## src/rtl/mnist_sequencer.sv

```systemverilog
// Time-multiplexed MNIST inference controller: 784->128 dense, ReLU, 128->10 dense, argmax on one MAC.
// Build option: define MNIST_SEQ_RELU_EN to clamp hidden activations at zero (otherwise linear).
module mnist_sequencer #(
   parameter int unsigned IN_SIZE  = 784,
   parameter int unsigned HID_SIZE = 128,
   parameter int unsigned OUT_SIZE = 10,
   parameter int unsigned ADDR_W   = 17,
   parameter int unsigned IDX_W    = 4
) (
   input  logic              clk,
   input  logic              rst,
   input  logic              start,
   output logic              busy,
   output logic              done,
   output logic [IDX_W-1:0]  class_idx,
   output logic [31:0]       class_score,
   output logic [ADDR_W-1:0] img_addr,
   input  logic [31:0]       img_rdata,
   output logic              w_sel,
   output logic [ADDR_W-1:0] w_addr,
   input  logic [31:0]       w_rdata,
   output logic              hid_we,
   output logic [ADDR_W-1:0] hid_addr,
   output logic [31:0]       hid_wdata,
   input  logic [31:0]       hid_rdata
);

   localparam logic [ADDR_W-1:0] K1_LAST  = ADDR_W'(IN_SIZE - 1);
   localparam logic [ADDR_W-1:0] J1_LAST  = ADDR_W'(HID_SIZE - 1);
   localparam logic [ADDR_W-1:0] K2_LAST  = ADDR_W'(HID_SIZE - 1);
   localparam logic [ADDR_W-1:0] J2_LAST  = ADDR_W'(OUT_SIZE - 1);
   localparam logic [ADDR_W-1:0] HID_STEP = ADDR_W'(HID_SIZE);
   localparam logic [ADDR_W-1:0] OUT_STEP = ADDR_W'(OUT_SIZE);

   typedef enum logic [2:0] {
      S_IDLE, S_L1_MAC, S_L1_WB, S_L2_MAC, S_L2_CMP, S_DONE
   } state_t;

   state_t             r_state;
   state_t             w_next;
   logic [ADDR_W-1:0]  r_k;
   logic [ADDR_W-1:0]  r_j;
   logic [31:0]        r_acc;
   logic [31:0]        r_best;
   logic [IDX_W-1:0]   r_best_idx;
   logic               r_busy;
   logic               r_done;
   logic [IDX_W-1:0]   r_class_idx;
   logic [31:0]        r_class_score;
   logic [ADDR_W-1:0]  r_img_addr;
   logic               r_w_sel;
   logic [ADDR_W-1:0]  r_w_addr;
   logic               r_hid_we;
   logic [ADDR_W-1:0]  r_hid_addr;

   logic [31:0]        w_opa;
   logic [31:0]        w_prod;
   logic               w_add_en;
   logic [31:0]        w_sum;
   logic [31:0]        w_act;
   logic               w_better;

   // State register
   always_ff @(posedge clk or posedge rst) begin
      if (rst) r_state <= S_IDLE;
      else     r_state <= w_next;
   end

   // Next-state logic
   always_comb begin
      w_next = r_state;
      case (r_state)
         S_IDLE:   if (start) w_next = S_L1_MAC;
         S_L1_MAC: if (r_k == K1_LAST) w_next = S_L1_WB;
         S_L1_WB:  w_next = (r_j == J1_LAST) ? S_L2_MAC : S_L1_MAC;
         S_L2_MAC: if (r_k == K2_LAST) w_next = S_L2_CMP;
         S_L2_CMP: w_next = (r_j == J2_LAST) ? S_DONE : S_L2_MAC;
         S_DONE:   w_next = S_IDLE;
         default:  w_next = S_IDLE;
      endcase
   end

   // MAC datapath: the product of the previous issue lands this cycle (none at k=0)
   always_comb begin
      w_opa    = (r_state == S_L2_MAC || r_state == S_L2_CMP) ? hid_rdata : img_rdata;
      w_prod   = w_opa * w_rdata;
      w_add_en = (r_state == S_L1_WB) || (r_state == S_L2_CMP) ||
                 (((r_state == S_L1_MAC) || (r_state == S_L2_MAC)) && (r_k != '0));
      w_sum    = r_acc + (w_add_en ? w_prod : 32'd0);
`ifdef MNIST_SEQ_RELU_EN
      w_act    = ($signed(w_sum) > 32'sd0) ? w_sum : 32'd0;
`else
      w_act    = w_sum;
`endif
      w_better = (r_j == '0) || ($signed(w_sum) > $signed(r_best));
   end

   // Counters, accumulator, argmax tracker and registered outputs
   always_ff @(posedge clk or posedge rst) begin
      if (rst) begin
         r_k           <= '0;
         r_j           <= '0;
         r_acc         <= '0;
         r_best        <= '0;
         r_best_idx    <= '0;
         r_busy        <= 1'b0;
         r_done        <= 1'b0;
         r_class_idx   <= '0;
         r_class_score <= '0;
         r_img_addr    <= '0;
         r_w_sel       <= 1'b0;
         r_w_addr      <= '0;
         r_hid_we      <= 1'b0;
         r_hid_addr    <= '0;
      end else begin
         case (r_state)
            S_IDLE: begin
               r_done <= 1'b0;
               if (start) begin
                  r_busy     <= 1'b1;
                  r_k        <= '0;
                  r_j        <= '0;
                  r_acc      <= '0;
                  r_img_addr <= '0;
                  r_w_addr   <= '0;
                  r_w_sel    <= 1'b0;
                  r_hid_addr <= '0;
               end
            end
            S_L1_MAC: begin
               r_acc <= w_sum;
               if (r_k == K1_LAST) begin
                  r_hid_we   <= 1'b1;
                  r_hid_addr <= r_j;
               end else begin
                  r_k        <= r_k + 1'b1;
                  r_img_addr <= r_k + 1'b1;
                  r_w_addr   <= r_w_addr + HID_STEP;
               end
            end
            S_L1_WB: begin
               r_hid_we   <= 1'b0;
               r_acc      <= '0;
               r_k        <= '0;
               r_img_addr <= '0;
               if (r_j == J1_LAST) begin
                  r_j        <= '0;
                  r_w_sel    <= 1'b1;
                  r_w_addr   <= '0;
                  r_hid_addr <= '0;
               end else begin
                  r_j        <= r_j + 1'b1;
                  r_w_addr   <= r_j + 1'b1;
               end
            end
            S_L2_MAC: begin
               r_acc <= w_sum;
               if (r_k != K2_LAST) begin
                  r_k        <= r_k + 1'b1;
                  r_hid_addr <= r_k + 1'b1;
                  r_w_addr   <= r_w_addr + OUT_STEP;
               end
            end
            S_L2_CMP: begin
               r_acc      <= '0;
               r_k        <= '0;
               r_hid_addr <= '0;
               if (w_better) begin
                  r_best     <= w_sum;
                  r_best_idx <= IDX_W'(r_j);
               end
               if (r_j == J2_LAST) begin
                  r_busy        <= 1'b0;
                  r_done        <= 1'b1;
                  r_class_idx   <= w_better ? IDX_W'(r_j) : r_best_idx;
                  r_class_score <= w_better ? w_sum : r_best;
                  r_w_addr      <= '0;
                  r_w_sel       <= 1'b0;
               end else begin
                  r_j      <= r_j + 1'b1;
                  r_w_addr <= r_j + 1'b1;
               end
            end
            S_DONE: begin
               r_done <= 1'b0;
            end
            default: begin
               r_done   <= 1'b0;
               r_hid_we <= 1'b0;
            end
         endcase
      end
   end

   assign busy        = r_busy;
   assign done        = r_done;
   assign class_idx   = r_class_idx;
   assign class_score = r_class_score;
   assign img_addr    = r_img_addr;
   assign w_sel       = r_w_sel;
   assign w_addr      = r_w_addr;
   assign hid_we      = r_hid_we;
   assign hid_addr    = r_hid_addr;
   // Final sum is only complete in the write-back cycle, so the write data is combinational
   assign hid_wdata   = w_act;

endmodule

```

## config.mk

```make
export PLATFORM = ihp-sg13g2
export DESIGN_NAME = mnist_sequencer
export DESIGN_NICKNAME = d
export VERILOG_FILES = /design/src/rtl/mnist_sequencer.sv
export SDC_FILE = /design/constraint.sdc
export NUM_CORES = 2
export LEC_CHECK = 0
export BUFFER_PORTS_ARGS = -buffer_cell sg13g2_buf_2
export CAP_MARGIN = 20
export CORE_UTILIZATION = 50
export DETAILED_ROUTE_END_ITERATION = 16
export HOLD_SLACK_MARGIN = 0.02
export PLACE_DENSITY_LB_ADDON = 0.08
export SLEW_MARGIN = 20
export SYNTH_ARGS = -nofsm -noshare
export SYNTH_HDL_FRONTEND = slang
export SYNTH_SLANG_ARGS = --single-unit
export TNS_END_PERCENT = 20
```

## constraint.sdc

```tcl
create_clock -name clk -period 7.9 [get_ports clk]
set_input_delay 0.79 -clock clk [delete_from_list [all_inputs] [get_ports clk]]
set_output_delay 0.79 -clock clk [all_outputs]
set_load 0.05 [all_outputs]
```

# ---- Word level (Yosys, flattened, before mapping)
# Cells that the tools add are included.
dict set report totals {
  regBits 196
  latch_bits 0
  ram_bits 0
  romBits 0
  input_bits 99
  out_inout_bits 123
  elab_cells 110
  n_memories 0
}
dict set report classes {
  add_sub_neg 5
  mul 1
  div 0
  order_cmp 1
  eq_ne 18
  n_shift 0
  mux 37
  n_bitwise 2
  reduce_logical 31
}
# operator n
set ops {}
lappend ops {{$mux W17} 10}
lappend ops {{$pmux W17 S5} 2}
lappend ops {{$mux W32} 4}
lappend ops {{$pmux W17 S3} 2}
lappend ops {{$pmux W32 S3} 1}
lappend ops {{$pmux W17 S4} 1}
lappend ops {{$add A17 B1 Y17 const B} 2}
lappend ops {{$eq A17 B7 Y1 const B} 2}
lappend ops {{$add A32 B32 Y32} 1}
lappend ops {{$gt A32 B32 Y1} 1}
lappend ops {{$mul A32 B32 Y32} 1}
lappend ops {{$add A17 B4 Y17 const B} 1}
lappend ops {{$add A17 B8 Y17 const B} 1}
lappend ops {{$eq A17 B10 Y1 const B} 1}
lappend ops {{$eq A17 B4 Y1 const B} 1}
lappend ops {{$logic_not A17 Y1} 1}
lappend ops {{$ne A17 B7 Y1 const B} 1}
lappend ops {{$reduce_bool A17 Y1} 1}
lappend ops {{$pmux W3 S5} 1}
lappend ops {{$mux W3} 4}
lappend ops {{$reduce_and A3 Y1} 4}
lappend ops {{$reduce_and A4 Y1} 3}
lappend ops {{$ne A2 B2 Y1 const B} 5}
lappend ops {{$reduce_bool A3 Y1} 3}
lappend ops {{other kinds (21)} 41}

# ---- Logic depth before layout (Yosys ltp)
dict set report logic_depth {
  word_depth 9
  mapped_depth 61
  ltp_nobuf 40
}

# ---- Worst setup path before layout
# OpenSTA, ideal clock, no wires.
dict set report synth_path {
  path_kind {input to output}
  start {in hid_rdata[4]}
  end {out hid_wdata[31]}
  arrival_ns 5.956
  required_ns 7.110
  slack_ns 1.154
  cell_stages 51
  path_buffers 15
  cell_sequence {nand3b_1 -> a21o_1 -> buf_2 -> nand3_1 -> buf_4 -> nand4_1 -> a21o_1 -> buf_1 -> xnor2_1 -> xnor2_1 -> xor2_1 -> buf_2 -> mux2_1 -> buf_2 -> o21ai_1 -> buf_1 -> nand4_1 -> and4_1 -> (+15 left out) -> a21oi_1 -> or2_1 -> and2_1 -> a21o_1 -> a21o_1 -> xnor2_1 -> nor2_1 -> buf_4 -> a21oi_1 -> a21oi_1 -> a21o_1 -> or2_1 -> buf_1 -> a21oi_1 -> o21ai_1 -> xor2_1 -> buf_2 -> inv_1}
}
dict set report synth_between {
  elab_chain_len 4
}
# item line_no
set synth_lines {}
lappend synth_lines {{start: declaration} 25} ;# input logic [31:0] hid_rdata
lappend synth_lines {{$mux W32} 85} ;# w_opa = (r_state == S_L2_MAC || r_state == S_L2_CMP) ? hid_rdata : img_rdata;
lappend synth_lines {{$mul A32 B32 Y32} 86} ;# w_prod = w_opa * w_rdata;
lappend synth_lines {{$mux W32} 89} ;# w_sum = r_acc + (w_add_en ? w_prod : 32'd0);
lappend synth_lines {{$add A32 B32 Y32} 89}
lappend synth_lines {{end: declaration} 24} ;# output logic [31:0] hid_wdata,
# Every way passes these cells.

# ---- Worst setup path after layout
dict set report layout_path {
  start {reg r_state[1]}
  end {out hid_wdata[31]}
}
dict set report layout_between {
  elab_chain_len 6
  word_cells_on_any_way 13
  classes_between {1 x add/sub; 1 x mul; 4 x eq/ne; 2 x mux; 5 x reduce/logical}
}
# item line_no
set layout_lines {}
lappend layout_lines {{start: declaration} 39} ;# state_t r_state;
lappend layout_lines {{start signal: assignment} 66} ;# else r_state <= w_next;
lappend layout_lines {{$eq A3 B2 Y1 (tied with other cells)} {85, 88}}
lappend layout_lines {{$logic_or A1 B1 Y1 (on tied branches)} {85, 88}}
lappend layout_lines {{$mux W32 or $logic_and A1 B1 Y1 (tied branches)} {85, 88}}
lappend layout_lines {{$mul A32 B32 Y32 or $logic_or A1 B1 Y1 (tied branches)} {86, 87}}
lappend layout_lines {{$mux W32 (*)} 89}
lappend layout_lines {{$add A32 B32 Y32 (*)} 89}
# Every way passes the cells marked *; elsewhere a longest branch is shown, timed or not.

==> flow_metrics.py <==
metrics = {
    "outcome": {
        "outcome": "finished, violations left",
        "violations_in_the_final_reports": "fanout limit",
    },
    "worst_setup_path": {
        "arrival_ns": 6.71,
        "criticalPathCategory": "register to primary output",
        "slowest_delay_ns": 0.28,
        "critPathSlowestCell": "a221oi_1",
        "r2r_cells": 47,
        "cp_max_fo": 8,
        "start_kind": "register",
        "worstPathRequired_ns": 7.11,
        "cp-end-kind": "primary output",
        "ff2ff_setup_slack_ns": 0.41,
    },
    "drt": {
        "metal3_wirelength_mm": 75.01,
        "viasPerCell": 6.474,
        "drt-total-wl_mm": 166.6,
        "drc": 0,
        "drt_first_pass_iters": 5,
        "route.detailed.wl_per_inst_um": 27.22,
        "routed-via-count": 39610,
        "antenna_left": 0,
        "violation_count_after_the_first_detailed_route_iteration": 2635,
        "top_layer": "Metal5",
        "detailroute.wirelength.metal4_mm": 7.217,
        "metal2_length_mm": 83.91,
    },
    "placed_design": {
        "place_inst": 5900,
        "routabilityCongestion": 0.5528,
        "io_buffer_count": 221,
        "dpl.hpwl_mm": 140.5,
        "placement.cell_area_um2": 66570,
    },
    "clock_tree": {
        "clock_sink_count": 196,
        "cts.htree.levels": 5,
        "cts-buffers-inserted": 49,
        "cts-root-to-sink-buffers": 3,
        "cts.root.buffer_cell": "buf_16",
        "clkSlewWorstSetupHoldPaths_ns": 0.02,
        "worstSkewPairLatency_ns": 0.30,
        "cts_hold_buf": 0,
        "tritoncts_clock_tree": "built",
    },
    "timing": {
        "drv_fanout": 1,
        "final-max-slew-violation-count": 0,
        "fin_worst_skew_ns": 0.009974,
        "max_fclk_ghz": 0.1333,
        "tcrit_tclk_final_pct": 94.96,
        "setup_viol": 0,
        "tightest_slew_ns": 0.5470,
        "slew-limit-headroom_pct": 78.18,
        "final-hold-violation-count": 0,
        "period_needed_ns": 7.502,
    },
    "finish": {
        "count_of_placed_standard_cells_in_the_final_layout_fillers_left_out": 6119,
        "layout.cell_area.non_filler_um2": 70420,
        "final_nets": 6216,
        "layout-drive-gt1-share_pct": 7.436,
        "antennaDiodeCount": 0,
        "fin_util_pct": 52.24,
        "syn2layout_area_growth_pct": 3.864,
    },
    "global_route": {
        "grt_usage_pct": 12.68,
        "antenna_found_initial": 0,
        "grt_first_pass_wirelength_mm": 251.9,
        "first_global_vias": 37880,
        "globalRoute.totalOverflow": 0,
        "pin_count_of_the_biggest_net_entering_global_routing": 17,
    },
    "synthesis": {
        "synth_cells": 5888,
        "mappedNetlistArea_um2": 67800,
        "synth.net_count": 5987,
        "synth_top_cells_by_area": "xnor2_1, dfrbpq_1, nand2_1",
        "synth.top_cells.by_count": "nand2_1, xnor2_1, o21ai_1",
        "seq_area_frac_synth_pct": 14.16,
        "synthMostInstantiatedCell": "nand2_1",
        "post-synth-top-area-fraction_pct": 15.54,
        "syn_avg_cell_area_um2": 11.52,
        "ys_warn_count": 1,
        "yosys.cell_types.count": 40,
        "ys_seq_elements": 196,
        "postSynth.topFlopCell": "dfrbpq_1",
        "synth.largest_area_cell": "xnor2_1",
    },
    "floorplanning": {
        "die_width_um": 403.2,
        "tap_cells": 0,
        "die_y_um": 403.2,
        "fp-row-count": 97,
        "top_level_ports": 222,
        "start_util_pct": 50.29,
        "design.core.area_um2": 134800,
        "die_area_um2": 162600,
    },
    "worst_hold_path": {
        "hold_path_depth": 2,
        "hold_class": "register to register",
    },
    "run": {
        "maxCapViolCount": 0,
    },
}
## what timing repair did
item | 4_1_cts | 5_1_grt
setup buffers | 4 | 163
pin swaps | 2 | 111
endpoints found under the hold margin | 0 | 0
resized for setup | 1 | 68
setup endpoints to repair | 17 | 75
## sequential cells by signal (all words and copies together) (netlist names), 4 cells and up
| register | cells |
|---|---|
| r_acc | 32 |
| r_best_idx | 4 |
| hid_addr | 17 |
| r_j | 17 |
| class_score | 32 |
| r_k | 17 |
| w_addr | 17 |
| r_best | 32 |
| img_addr | 17 |
| class_idx | 4 |
## layout make-up
| type | instances | area [um^2] |
|---|---|---|
| fillers | 8360 | 64390 |
| repair buffers | 891 | 7285 |
| clock buffers | 49 | 2223 |
| clock inverters | 4 | 21.77 |
| flip-flops and latches | 196 | 9605 |
| multi-input cells | 4751 | 50030 |
| inverters | 228 | 1254 |
## final timing paths
path,startpoint,to
setup / recovery,r_state[1]$_DFFE_PP0P_,hid_wdata[31]
hold / removal,class_idx[3]$_DFFE_PP0P_,class_idx[3]$_DFFE_PP0P_
setup reg to reg,r_state[1]$_DFFE_PP0P_,r_best[8]$_DFFE_PP0P_
hold reg to reg,class_idx[3]$_DFFE_PP0P_,class_idx[3]$_DFFE_PP0P_
max in group asynchronous,rst,img_addr[15]$_DFFE_PP0P_
min in group asynchronous,rst,class_score[23]$_DFFE_PP0P_
## cells by family (layout without fill, tap and decap cells)
group                  Yosys count  in the layout  share of synthesized area, %
AO/OA/AOI/OAI                 1410           1410                         21.62
flip-flops                     196            196                         14.16
multiplexers                   101            101                         2.703
AND/OR/NAND/NOR               2299           2299                         29.10
buffers and inverters          941           1172                         12.26
XOR/XNOR                       941            941                         20.15
## critical path, delay by kind of cell (launching register included)
| family | cells | cell delay (ns) |
|---|---|---|
| compound gates | 17 | 2.30 |
| xor+xnor | 3 | 0.60 |
| buf+inv | 9 | 1.19 |
| flops | 1 | 0.25 |
| mux | 1 | 0.21 |
| simple gates | 14 | 1.86 |
## stage by stage
step           setup TNS, ns  setup slack [ns]  hold WS, ns
2_1_floorplan              0             1.154       0.2721
3_3_place_gp               0            0.1845       0.2756
3_5_place_dp         -0.1171          -0.02480       0.2767
4_1_cts                    0           0.01629       0.2828
5_1_grt               -1.022          -0.07129       0.2953
6_report                   0            0.3978       0.2781
## cells in the final DEF (no fill, tap or decap), types with 3 or more instances in the layout
| cell | n |
|---|---|
| nor2_1 | 355 |
| buf_8 | 7 |
| nor4_1 | 27 |
| a221oi_1 | 156 |
| nor3_1 | 77 |
| or2_1 | 94 |
| and3_1 | 84 |
| or3_1 | 56 |
| o21ai_1 | 557 |
| a22oi_1 | 173 |
| nand2_1 | 898 |
| dfrbpq_1 | 194 |
| a21oi_1 | 325 |
| and4_1 | 20 |
| xor2_1 | 215 |
| nand2b_2 | 4 |
| nand3b_1 | 31 |
| buf_1 | 556 |
| xnor2_1 | 726 |
| buf_16 | 49 |
| or4_1 | 9 |
| buf_2 | 308 |
| nor2_2 | 11 |
| nand3_1 | 159 |
| nand4_1 | 105 |
| a21oi_2 | 18 |
| buf_4 | 20 |
| nor3_2 | 6 |
| mux2_1 | 100 |
| a21o_2 | 7 |
| nor2b_1 | 62 |
| inv_1 | 229 |
| nand2_2 | 5 |
| and2_1 | 187 |
| nor4_2 | 7 |
| and3_2 | 3 |
| a21o_1 | 174 |
| nand2b_1 | 95 |
## metal layers
layer   GRT usage, %  vias up
Metal1             -    20240
Metal2         30.15    18340
Metal3         20.89     1003
Metal4        0.4072       29
Metal5       0.09964        -
Power is left out: the tool's default activity adds up to more than one toggle a clock period on the data nets, which glitch-free logic cannot reach.
